`src/rtl/mem_access_stage.sv`:
```
// mem_access_stage: MEM stage of the 5-stage RV32I pipeline.
// Drives the data-memory req/ack handshake and stalls upstream while memory is slow.
// Builds byte enables and lane-replicated store data, and aligns and extends load data.
// Drives the MEM/WB register and the MEM-stage forwarding value.
module mem_access_stage (
    input  logic        clk,
    input  logic        rst,
    input  logic [31:0] ALU_co_pype,
    input  logic [31:0] read_data2_pype2,
    input  logic [4:0]  WReg_pype2,
    input  logic [2:0]  writeback_control_pype2,
    input  logic [1:0]  MemRW_pype2,
    input  logic [1:0]  dsize_pype2,
    input  logic [2:0]  funct3_pype2,
    input  logic [31:0] PCp4_pype2,
    input  logic        is_csr_pype2,
    input  logic [11:0] csr_pype2,
    output logic        dmem_req,
    output logic        dmem_we,
    output logic [31:0] dmem_addr,
    output logic [3:0]  dmem_be,
    output logic [31:0] dmem_wdata,
    input  logic [31:0] dmem_rdata,
    input  logic        dmem_ack,
    output logic        mem_stall,
    output logic        misaligned_exc,
    output logic [31:0] ALU_co_pype3,
    output logic [31:0] load_data_pype3,
    output logic [31:0] PCp4_pype3,
    output logic [4:0]  WReg_pype3,
    output logic [2:0]  writeback_control_pype3,
    output logic        is_csr_pype3,
    output logic [11:0] csr_pype3,
    output logic [31:0] fwd_mem_data
);

    typedef enum logic {S_IDLE, S_WAIT} state_t;

    state_t      state;

    // Copies of the access taken when entering S_WAIT, so the bus stays stable until ack
    logic [31:0] addr_q;
    logic [31:0] wdata_q;
    logic [3:0]  be_q;
    logic        we_q;
    logic        load_q;
    logic        uns_q;
    logic [1:0]  size_q;
    logic [1:0]  off_q;

    logic        access;
    logic        is_idle;
    logic        misaligned;
    logic        aligned_access;
    logic        misaligned_access;
    logic [1:0]  off;
    logic [3:0]  be_new;
    logic [31:0] wdata_new;
    logic        cur_load;
    logic        cur_uns;
    logic [1:0]  cur_size;
    logic [1:0]  cur_off;
    logic [31:0] load_result;
    logic        req_int;
    logic        stall_int;
    logic        load_done;

    // Only funct3[2] (unsigned load) matters here
    logic        unused_funct3;
    assign unused_funct3 = &{1'b0, funct3_pype2[1:0]};

    // Selects the addressed lane and sign- or zero-extends it
    function automatic logic [31:0] extend_load(input logic [31:0] rd, input logic [1:0] a,
                                                input logic [1:0] sz, input logic uns);
        logic [7:0]  b;
        logic [15:0] h;
        case (a)
            2'd0:    b = rd[7:0];
            2'd1:    b = rd[15:8];
            2'd2:    b = rd[23:16];
            default: b = rd[31:24];
        endcase
        h = a[1] ? rd[31:16] : rd[15:0];
        if (sz == 2'b00)
            return uns ? {24'b0, b} : {{24{b[7]}}, b};
        else if (sz == 2'b01)
            return uns ? {16'b0, h} : {{16{h[15]}}, h};
        else
            return rd;
    endfunction

    // Decode the incoming access: alignment check, byte enables and replicated store data
    always_comb begin
        off               = ALU_co_pype[1:0];
        access            = |MemRW_pype2;
        misaligned        = ((dsize_pype2 == 2'b01) && off[0]) ||
                            (dsize_pype2[1] && (off != 2'b00));
        aligned_access    = access && !misaligned;
        misaligned_access = access && misaligned;
        case (dsize_pype2)
            2'b00:   be_new = 4'b0001 << off;
            2'b01:   be_new = off[1] ? 4'b1100 : 4'b0011;
            default: be_new = 4'b1111;
        endcase
        case (dsize_pype2)
            2'b00:   wdata_new = {4{read_data2_pype2[7:0]}};
            2'b01:   wdata_new = {2{read_data2_pype2[15:0]}};
            default: wdata_new = read_data2_pype2;
        endcase
    end

    // Bus outputs come from the live instruction in S_IDLE and from the latched copy in S_WAIT
    always_comb begin
        is_idle      = (state == S_IDLE);
        req_int      = !rst && ((is_idle && aligned_access) || !is_idle);
        stall_int    = req_int && !dmem_ack;
        dmem_req     = req_int;
        mem_stall    = stall_int;
        dmem_we      = is_idle ? MemRW_pype2[0] : we_q;
        dmem_addr    = is_idle ? {ALU_co_pype[31:2], 2'b00} : addr_q;
        dmem_be      = is_idle ? be_new : be_q;
        dmem_wdata   = is_idle ? wdata_new : wdata_q;
        cur_load     = is_idle ? MemRW_pype2[1] : load_q;
        cur_uns      = is_idle ? funct3_pype2[2] : uns_q;
        cur_size     = is_idle ? dsize_pype2 : size_q;
        cur_off      = is_idle ? off : off_q;
        load_result  = extend_load(dmem_rdata, cur_off, cur_size, cur_uns);
        load_done    = req_int && dmem_ack && cur_load;
        fwd_mem_data = load_done ? load_result : ALU_co_pype;
    end

    // Handshake FSM: wait for ack on slow accesses, holding a copy of the request
    always_ff @(posedge clk) begin
        if (rst) begin
            state   <= S_IDLE;
            addr_q  <= '0;
            wdata_q <= '0;
            be_q    <= '0;
            we_q    <= 1'b0;
            load_q  <= 1'b0;
            uns_q   <= 1'b0;
            size_q  <= '0;
            off_q   <= '0;
        end else begin
            case (state)
                S_IDLE: begin
                    if (aligned_access && !dmem_ack) begin
                        state   <= S_WAIT;
                        addr_q  <= {ALU_co_pype[31:2], 2'b00};
                        wdata_q <= wdata_new;
                        be_q    <= be_new;
                        we_q    <= MemRW_pype2[0];
                        load_q  <= MemRW_pype2[1];
                        uns_q   <= funct3_pype2[2];
                        size_q  <= dsize_pype2;
                        off_q   <= off;
                    end
                end
                S_WAIT: begin
                    if (dmem_ack)
                        state <= S_IDLE;
                end
                default: state <= S_IDLE;
            endcase
        end
    end

    // MEM/WB register: copy on non-stalled edges, bubble while stalled or on a misaligned access
    always_ff @(posedge clk) begin
        if (rst) begin
            misaligned_exc          <= 1'b0;
            ALU_co_pype3            <= '0;
            load_data_pype3         <= '0;
            PCp4_pype3              <= '0;
            WReg_pype3              <= '0;
            writeback_control_pype3 <= '0;
            is_csr_pype3            <= 1'b0;
            csr_pype3               <= '0;
        end else begin
            misaligned_exc  <= is_idle && misaligned_access;
            ALU_co_pype3    <= ALU_co_pype;
            PCp4_pype3      <= PCp4_pype2;
            csr_pype3       <= csr_pype2;
            load_data_pype3 <= load_done ? load_result : 32'b0;
            if (stall_int || (is_idle && misaligned_access)) begin
                WReg_pype3              <= '0;
                writeback_control_pype3 <= '0;
                is_csr_pype3            <= 1'b0;
            end else begin
                WReg_pype3              <= WReg_pype2;
                writeback_control_pype3 <= writeback_control_pype2;
                is_csr_pype3            <= is_csr_pype2;
            end
        end
    end

endmodule

```
`config.mk`:
```
export PLATFORM = asap7
export DESIGN_NAME = mem_access_stage
export DESIGN_NICKNAME = d
export VERILOG_FILES = /design/src/rtl/mem_access_stage.sv
export SDC_FILE = /design/constraint.sdc
export NUM_CORES = 1
export LEC_CHECK = 0
export ABC_CLOCK_PERIOD_IN_PS = 380
export BUFFER_PORTS_ARGS = -buffer_cell BUFx2_ASAP7_75t_R
export CAP_MARGIN = 20
export CORE_UTILIZATION = 30
export CORNER = TC
export DETAILED_ROUTE_END_ITERATION = 12
export GPL_ROUTABILITY_DRIVEN = 0
export GPL_TIMING_DRIVEN = 0
export HOLD_SLACK_MARGIN = 6.0
export PLACE_DENSITY_LB_ADDON = 0.1
export SLEW_MARGIN = 20
export SYNTH_ARGS = -nofsm -noshare
export SYNTH_HDL_FRONTEND = slang
export SYNTH_SLANG_ARGS = --single-unit
```
`constraint.sdc`:
```
# times in ps, capacitances in fF
create_clock -name clk -period 380 [get_ports clk]
set_input_delay 38 -clock clk [delete_from_list [all_inputs] [get_ports clk]]
set_output_delay 38 -clock clk [all_outputs]
set_load 3 [all_outputs]
```
==> metrics.md, run 1 <==
| Metric | Value |
|---|---|
| CP max stage delay | `around 60 ps` |
| Net Sw Power | `505 uW` |
| Register area | `roughly 56 um^2` |
| WL final | `~4900 um` |
| Final nets | `between 1500 and 2000` |
| Final WS setup | `-39.5 ps` |
| CP Max Fanout | `8` |
| Synth Register Bits | `~190` |
| Post-synth top cells | `DFFHQNx1 (192), NAND2x1 (144), AND2x2 (134)` |
| Comb pwr share | `0.257` |
| Final hold vios | `0` |
| ANT nets after route | `0` |
| Failing checks | `setup timing` |
| First-pass GRT wire length | `between 7000 and 8000 um` |
| DR WL/cell | `approximately 2.5 um` |
| Syn Area/Cell | `approximately 0.13 um^2` |
| WP buf/inv | `4` |
| Core area | `461 um^2` |
| Max-cap violation count | `0` |
| Post-DP HPWL | `3680 um` |
| M3 WL | `approximately 2300 um` |
| Vias/cell | `around 6.4` |
| Synth area leaders | `DFFHQNx1 (40%), NAND2x1 (9.0%), AND2x2 (8.3%)` |
| Clk pin slew, worst setup/hold paths | `approximately 15 ps` |
| Die Height | `approximately 24 um` |
| Effective utilization at floorplan | `0.305` |
| Clock power share | `0.368` |
| Largest net degree at the start of global routing | `20` |
| Clk sinks | `around 190` |
| Post-synth ARST share | `0` |
| Port bufs | `approximately 370` |
| Leading area contributor after synthesis | `DFFHQNx1` |
| Top delay family on crit path | `buffers and inverters` |
| Startpoint types | `flip-flop` |
| Yosys warnings | `1` |
| Slew HR | `0.729` |
| Crit. End Element | `output pin` |
| Dpl cell area | `172 um^2` |
| Routed length on M2 | `between 1500 and 2000 um` |
| Die ar. | `roughly 560 um^2` |
| Critical Path RT | `about 340 ps` |
| Tot Pwr | `1.76 mW` |
| Cell area after layout | `approximately 210 um^2` |
| Slew Viols, Final | `0` |
| Register share of total power | `0.375` |
| Dpl ws | `-1.67 ps` |
| Die W | `around 24 um` |
| CTS Buffer Depth | `2` |
| Cell count after synthesis | `1075` |
| Switching Fraction | `0.287` |
| Fillers | `2413` |
| WS Path Type | `flip-flop to output pin` |
| Most used cell, CP | `BUFx6f` |
| Synth top area share | `0.399` |
| Leakage | `around 190 nW` |
| Final Hold Slack | `approximately 9.5 ps` |
| Worst-path cell chain | `BUFx6f -> AND3x1 -> OAI21x1 -> AND5x2 -> BUFx12f -> BUFx6f -> OA31x2 -> BUFx6f` |
| Vias in the first global route | `12000` |
| Antenna fix cells | `0` |
| Internal | `1.25 mW` |
| P per Cell Area | `roughly 8500 nW/um^2` |
| CTS H-tree depth | `4` |
| # setup viols final | `32` |
| Peak supply drop | `between 6 and 7 mV` |
| Dpl cells | `1608` |
| Drc violations | `0` |
| # IOs | `380` |
| Worst skew pair latency | `between 80 and 90 ps` |
| Seq/Total Area, Yosys | `0.399` |
| GRT overflow | `0` |
| Initial DRC count | `159` |
| Post-Layout Cell Count | `between 1500 and 2000` |
| Area occupied by multi-input gates | `71.9 um^2` |
| CTS Buf Count | `17` |
| Status | `complete, but fails checks` |
| Clock Skews | `~7.8 ps` |
| DR WL M4 | `420 um` |
| Crit path time final | `approximately 420 ps` |
| WP data arrival | `about 380 ps` |
| FP Rows | `79` |
| Most common cell in the netlist | `DFFHQNx1` |
| CP max-delay cell | `DFFHQNx1` |
| Worst-margin pin slew | `about 87 ps` |
| Count of different cell masters after synthesis | `35` |
| Max Freq | `around 2400 MHz` |
| Hold Crit Class | `input port to flip-flop` |
| Share of layout cells above drive strength 1 | `0.673` |
| GR Util All Layers | `0.104` |
| Via count | `~12000` |
| P&R area growth vs syn | `46.5%` |
| Cell Area, Synth | `~140 um^2` |
| Final Cycle Share | `1.10` |
| Root Driver | `BUFx8` |
| Most used DFF post-synth | `DFFHQNx1` |
| RSZ-0062 raised after global routing | `yes` |
| CTS tree | `built` |
| TritonRoute pass-1 iters | `4` |
[cells in the final DEF (no fill, tap or decap), types with 3 or more instances in the layout]
cell / n
BUFx2: 657
INVx6: 3
OA211x2: 74
OA22x2: 7
BUFx16f: 16
NOR2x1: 12
AO31x2: 7
OR4x1: 6
OA21x2: 82
NAND2x1: 142
INVx1: 131
AND4x1: 3
OR3x1: 3
BUFx6f: 45
OA31x2: 41
AND2x2: 134
INVx5: 3
DFFHQNx1: 192
AO22x1: 6
AOI22x1: 3
AND3x1: 22
AO21x1: 48
BUFx12f: 7
AO22x2: 9
OR2x2: 45
AOI21x1: 3
BUFx4f: 7
AND3x4: 7
BUFx3: 30
[metrics by stage]
step,TNS (ps),util
3_5_place_dp,-2.45,0.374
2_1_floorplan,0,-
5_1_grt,-1659,0.447
4_1_cts,-1396,0.442
6_report,-1134,0.447
3_3_place_gp,-9.19,0.374
[state kept, by name (all words and copies together) (netlist names)]
name                     flops
is_csr_pype3                 1
csr_pype3                   12
PCp4_pype3                  32
wdata_q                     32
size_q                       2
WReg_pype3                   5
misaligned_exc               1
off_q                        2
ALU_co_pype3                32
uns_q                        1
load_data_pype3             32
state                        1
addr_q                      30
writeback_control_pype3      3
be_q                         4
load_q                       1
we_q                         1
[cell type report]
cell class	instances	area share
repair buffers	664	0.248
inverters	133	0.0284
clock inverters	10	0.00702
flip-flops and latches	192	0.272
tie cells	2	0.000425
clock buffers	22	0.0313
plain buffers	79	0.0409
well taps	158	0.0224
multi-input cells	670	0.349
[repair_timing]
item,CTS,global route
hold buffers,267,6
hold endpoints to repair,161,6
pin swaps,22,14
endpoints found under the setup margin,99,73
resized for setup,107,19
setup buffers,9,4
cloned,3,4
[worst paths after layout]
| path | start | cells past startpoint | end | slack [ps] |
|---|---|---|---|---|
| max | state | 8 | fwd_mem_data[9] | -39 |
| min | rst | 3 | WReg_pype3[1] | 9 |
| max reg2reg | state | 8 | load_data_pype3[27] | 57 |
| min reg2reg | load_q | 2 | load_q | 83 |
[cell families (layout without fill, tap and decap cells)]
| kind of cell | after synthesis | after routing | share of synthesized area |
|---|---|---|---|
| compound gates | 288 | 290 | 0.262 |
| buf+inv | 214 | 908 | 0.0936 |
| flops | 192 | 192 | 0.399 |
| other cells | 1 | 2 | 0.000311 |
| simple gates | 380 | 380 | 0.245 |
[tightest hold or removal path, cell delays in order]
cell and delay, ps:
BUFx2 20, AOI21x1 21, AND2x2 26
[power by group through the flow]
stage	Sequential, mW	Combinational, mW	Clock, mW
6_report	0.659	0.452	0.648
5_1_grt	0.659	0.473	0.678
4_1_cts	0.659	0.448	0.659
3_5_place_dp	0.676	0.382	0
3_3_place_gp	0.676	0.382	0
2_1_floorplan	0.674	0.256	0
[routing by layer]
metal,track usage,part of all wire,vias up
M4,0.0440,0.086,224
M2,0.225,0.40,6519
M6,0,0,0
M1,-,-,4898
M5,0.0369,0.051,0
M7,0,0,-
M3,0.205,0.46,741
(Power assumes the default switching activity.)
==> inputs of run 2 (changes only) <==
==> constraint.sdc (replaced) <==
# times in ps, capacitances in fF
create_clock -name clk -period 380 [get_ports clk]
set_input_delay 38 -clock clk [delete_from_list [all_inputs] [get_ports clk]]
set_output_delay 38 -clock clk [all_outputs]
set_load 0.5 [all_outputs]
==> metrics.md, run 2 (synthesized netlist as in run 1, its figures left out) <==
| Metric | Value |
|---|---|
| TritonRoute pass-1 iters | `4 (unchanged)` |
| Final hold vios | `0 (unchanged)` |
| P&R area growth vs syn | `45.0%` |
| Leakage | `191 nW (-1.9%)` |
| Critical Path RT | `342 ps (about the same)` |
| Dpl ws | `4.11 ps (+5.78 ps)` |
| CTS tree | `built` |
| CTS Buf Count | `17 (unchanged)` |
| DR WL/cell | `2.51 um (-0.23%)` |
| Top delay family on crit path | `buffers and inverters` |
| WP data arrival | `380 ps (-2 ps)` |
| CTS Buffer Depth | `2 (unchanged)` |
| Vias/cell | `6.43 (+0.18%)` |
| Slew Viols, Final | `0 (unchanged)` |
| Worst R2R Path Depth | `10 (+2)` |
| Worst-margin pin slew | `87.3 ps (+0.518 ps)` |
| Post-Layout Cell Count | `1923 (-0.36%)` |
| Die Height | `23.6 um (unchanged)` |
| Status | `complete, but fails checks` |
| Post-DP HPWL | `3680 um (unchanged)` |
| Clock Skews | `7.87 ps (+0.0511 ps)` |
| FP Rows | `79 (unchanged)` |
| GRT overflow | `0 (unchanged)` |
| CP Max Fanout | `11 (+3)` |
| Share of layout cells above drive strength 1 | `0.671 (-0.00130)` |
| Startpoint types | `flip-flop` |
| Crit. End Element | `output pin` |
| Root Driver | `BUFx8` |
| Crit path time final | `418 ps (-1.97 ps)` |
| Worst-path cell chain | `BUFx6f -> BUFx4f -> NAND2x1 -> NAND2x1 -> AND5x2 -> BUFx12f -> BUFx12f -> OA31x2 -> BUFx3` |
| # IOs | `380 (unchanged)` |
| Vias in the first global route | `12000 (+0.058%)` |
| CP max-delay cell | `DFFHQNx1` |
| Hold Crit Class | `input port to flip-flop` |
| Drc violations | `0 (unchanged)` |
| P per Cell Area | `8360 nW/um^2 (-2.2%)` |
| Failing checks | `setup timing` |
| Die W | `23.6 um (unchanged)` |
| CP max stage delay | `61 ps (about the same)` |
| Fillers | `2409 (-0.17%)` |
| ANT nets after route | `0 (unchanged)` |
| Final Cycle Share | `1.10 (-0.00518)` |
| Effective utilization at floorplan | `0.305 (unchanged)` |
| Port bufs | `374 (unchanged)` |
| Initial DRC count | `143 (-10%)` |
| GR Util All Layers | `0.104 (unchanged)` |
| Tot Pwr | `1.70 mW (-3.2%)` |
| CTS H-tree depth | `4 (unchanged)` |
| # setup viols final | `32 (unchanged)` |
| Clk sinks | `192 (unchanged)` |
| Max Freq | `2400 MHz (+0.47%)` |
| Peak supply drop | `5.94 mV (-1.7%)` |
| Worst skew pair latency | `83 ps (about the same)` |
| Final nets | `1911 (-0.36%)` |
| Core area | `461 um^2 (unchanged)` |
| Min-Delay Path Depth | `3 (unchanged)` |
| First-pass GRT wire length | `7020 um (about the same)` |
| Antenna fix cells | `0 (unchanged)` |
| Die ar. | `559 um^2 (unchanged)` |
| WS Path Type | `flip-flop to output pin` |
| RSZ-0062 raised after global routing | `yes` |
| Commonest non-fill, non-tap cell in the layout | `BUFx2` |
| Largest net degree at the start of global routing | `20 (unchanged)` |
| Register area | `56.0 um^2 (unchanged)` |
| Dpl cells | `1608 (unchanged)` |
| Clk pin slew, worst setup/hold paths | `15 ps (about the same)` |
| WL final | `4830 um (-0.60%)` |
| TNS Setup | `-1031 ps (+104 ps)` |
| Slew HR | `0.727 (-0.00162)` |
| Worst path depth | `9 (+1)` |
| Area occupied by multi-input gates | `71.8 um^2 (about the same)` |
| Final WS setup | `-37.5 ps (+1.97 ps)` |
| Most frequent cells in the layout | `BUFx2 (660), DFFHQNx1 (192), NAND2x1 (143)` |
| Via count | `12400 (-0.19%)` |
| Max-cap violation count | `0 (unchanged)` |
| WP buf/inv | `5 (+1)` |
## run 2: path summary, 6_finish.rpt
path | slack, ps | end | from
worst max-delay path | -38 | fwd_mem_data[12] | state
worst max register to register | 62 | load_data_pype3[5] | state
worst min register to register | 83 | load_q | load_q
worst min-delay path | 9 | WReg_pype3[1] | rst
## run 2: where the power goes
group,switching (mW),internal [mW]
logic,0.167,0.228
clock network,0.270,0.377
registers,0.0197,0.639
total,0.457,1.24
## run 2: what timing repair did
item                                    CTS  global route
gates cloned                              6             0
resized for setup                        83             9
pin swaps                                14            11
endpoints found under the setup margin   97            75
hold buffers                            267             6
endpoints found under the hold margin   161             6
setup buffers                             8             0
## run 2: final cells by class
cell class / instances / area share
multi-input cells: 670 / 0.353
flip-flops and latches: 192 / 0.275
repair buffers: 658 / 0.241
plain buffers: 78 / 0.0410
clock buffers: 22 / 0.0316
inverters: 133 / 0.0287
well taps: 158 / 0.0226
clock inverters: 10 / 0.00709
tie cells: 2 / 0.000430
## run 2: tightest hold or removal path, cell delays in order
cell and delay (ps):
BUFx2 20, AOI21x1 21, AND2x2 26
## run 2: metrics by stage
step                      hold slack [ps]  instance area, um^2   util
final                                9.41                  204  0.442
after global routing                 6.11                  204  0.442
after CTS                            6.08                  203  0.440
after detailed placement             60.7                  172  0.374
after global placement               60.6                  172  0.374
after floorplan                      44.0                  140      -
## run 2: metal layers
metal | GRT usage | routed length (um) | part of all wire
M6 | 0 | 0 | 0
M2 | 0.228 | 1920 | 0.40
M4 | 0.0428 | 423 | 0.088
M7 | 0 | 0 | 0
M5 | 0.0366 | 246 | 0.051
M3 | 0.204 | 2240 | 0.46
==> inputs of run 3 (changes only) <==
ABC_CLOCK_PERIOD_IN_PS = 500   (was 380)
clock period = 500 ps   (was 380 ps; I/O delays follow)
==> metrics.md, run 3 (synthesized netlist as in run 1, its figures left out) <==
| Metric | Value |
|---|---|
| Status | `completed` |
| CTS Buf Count | `17 (unchanged)` |
| Fillers | `2355 (-2.2%)` |
| RSZ-0062 raised after global routing | `no` |
| Clock Skews | `6.65 ps (-1.22 ps)` |
| Post-DP HPWL | `3680 um (unchanged)` |
| Root Driver | `BUFx8` |
| WL final | `4670 um (-3.4%)` |
| Most used cell, CP | `BUFx2` |
| Vias/cell | `6.53 (+1.7%)` |
| DR WL M4 | `409 um (-3.3%)` |
| Drc violations | `0 (unchanged)` |
| CTS Buffer Depth | `2 (unchanged)` |
| Clk sinks | `192 (unchanged)` |
| Vias in the first global route | `11400 (-5.3%)` |
| Commonest non-fill, non-tap cell in the layout | `BUFx2` |
| Final nets | `1792 (-6.2%)` |
| Max Freq | `between 2000 and 2500 MHz` |
| Port bufs | `374 (unchanged)` |
| Crit path time final | `between 400 and 500 ps` |
| GR Util All Layers | `0.101 (-0.00386)` |
| P&R area growth vs syn | `36.9%` |
| FP Rows | `79 (unchanged)` |
| Effective utilization at floorplan | `0.305 (unchanged)` |
| Final Cycle Share | `0.946` |
| DR WL/cell | `2.59 um (+3.0%)` |
| Clk pin slew, worst setup/hold paths | `15 ps (about the same)` |
| Slew HR | `0.590 (-0.137)` |
| Post_cts resized | `0 (-100%)` |
| Die Height | `23.6 um (unchanged)` |
| Core area | `461 um^2 (unchanged)` |
| Peak supply drop | `4.35 mV (-27%)` |
| Worst skew pair latency | `82 ps (about the same)` |
| Die ar. | `559 um^2 (unchanged)` |
| Post-CTS Hold Fix Bufs | `157 (-41%)` |
| Register area | `56.0 um^2 (unchanged)` |
| Hold Crit Class | `input port to flip-flop` |
| CP max stage delay | `58 ps (-2 ps)` |
| Worst-margin pin slew | `131 ps (+43.9 ps)` |
| CTS tree | `built` |
| TritonRoute pass-1 iters | `4 (unchanged)` |
| Startpoint types | `flip-flop` |
| Fin util | `0.417 (-0.0248)` |
| CP Max Fanout | `10 (-1)` |
| P per Cell Area | `6590 nW/um^2 (-21%)` |
| Slew Viols, Final | `0 (unchanged)` |
| CP max-delay cell | `AO221x1` |
| Leakage | `174 nW (-8.8%)` |
| Worst-path cell chain | `BUFx6f -> BUFx3 -> NAND2x1 -> BUFx2 -> AO221x1 -> AO22x1 -> OA31x2 -> BUFx2` |
| GRT overflow | `0 (unchanged)` |
| Die W | `23.6 um (unchanged)` |
| Crit. End Element | `output pin` |
| Initial DRC count | `160 (+12%)` |
| Post-CTS Setup Bufs | `0 (-8)` |
| WS Path Type | `flip-flop to output pin` |
| Share of layout cells above drive strength 1 | `0.639 (-0.0323)` |
| Final hold vios | `0 (unchanged)` |
| Area occupied by multi-input gates | `71.3 um^2 (-0.77%)` |
| First-pass GRT wire length | `6740 um (-4.0%)` |
| ANT nets after route | `0 (unchanged)` |
| # setup viols final | `0 (-100%)` |
| CTS H-tree depth | `4 (unchanged)` |
| TNS Setup | `0 ps (+1031 ps)` |
| Critical Path RT | `450 ps (+108 ps)` |
| M3 WL | `2120 um (-5.2%)` |
| Routed length on M2 | `1860 um (-3.1%)` |
| Most frequent cells in the layout | `BUFx2 (596), DFFHQNx1 (192), NAND2x1 (144)` |
| # IOs | `380 (unchanged)` |
| Final Hold Slack | `9.67 ps (+0.255 ps)` |
| Largest net degree at the start of global routing | `18 (-10%)` |
| WP data arrival | `423 ps (+44 ps)` |
| Antenna fix cells | `0 (unchanged)` |
| Via count | `11800 (-4.6%)` |
| Max-cap violation count | `0 (unchanged)` |
==> run 3: power breakdown <==
part	switching (mW)	internal, mW	leakage [nW]
clock	0.205	0.287	11.5
combinational	0.120	0.154	119
sequential	0.0148	0.486	43.2
total	0.340	0.926	174
==> run 3: worst paths after layout <==
path	start	endpoint	slack, ps	cells past startpoint
worst min-delay path	ALU_co_pype[6]	ALU_co_pype3[6]	10	3
worst max register to register	state	load_data_pype3[11]	169	7
worst min register to register	load_q	load_q	83	2
worst max-delay path	state	fwd_mem_data[11]	27	8
==> run 3: per-layer routing <==
layer | track usage | share of wire
M2 | 0.219 | 0.40
M3 | 0.192 | 0.46
M4 | 0.0429 | 0.088
M5 | 0.0402 | 0.058
M6 | 0 | 0
M7 | 0 | 0
==> run 3: final cells by class <==
type                            count  area share
Tap cell                          158      0.0240
Buffer                             81      0.0381
Multi-Input combinational cell    668       0.371
Timing Repair Buffer              538       0.204
Inverter                          133      0.0303
Tie cell                            2    0.000455
Sequential cell                   192       0.291
Clock inverter                     10     0.00751
Clock buffer                       22      0.0335
==> run 3: critical path, delay by kind of cell (launching register included) <==
kind	cells	cell delay, ps
and+or+nand+nor	1	23
DFF	1	56
AOI/OAI and AO/OA	3	137
buffers and inverters	4	118
==> run 3: through the flow <==
step	power, mW	setup slack [ps]	std cells	cell area [um^2]
floorplan	0.671	177	1076	140
global placement	0.768	97.0	1608	172
detailed placement	0.768	100	1608	172
CTS	1.28	25.2	1797	192
global route	1.31	13.8	1804	192
finish	1.27	27.0	1804	192
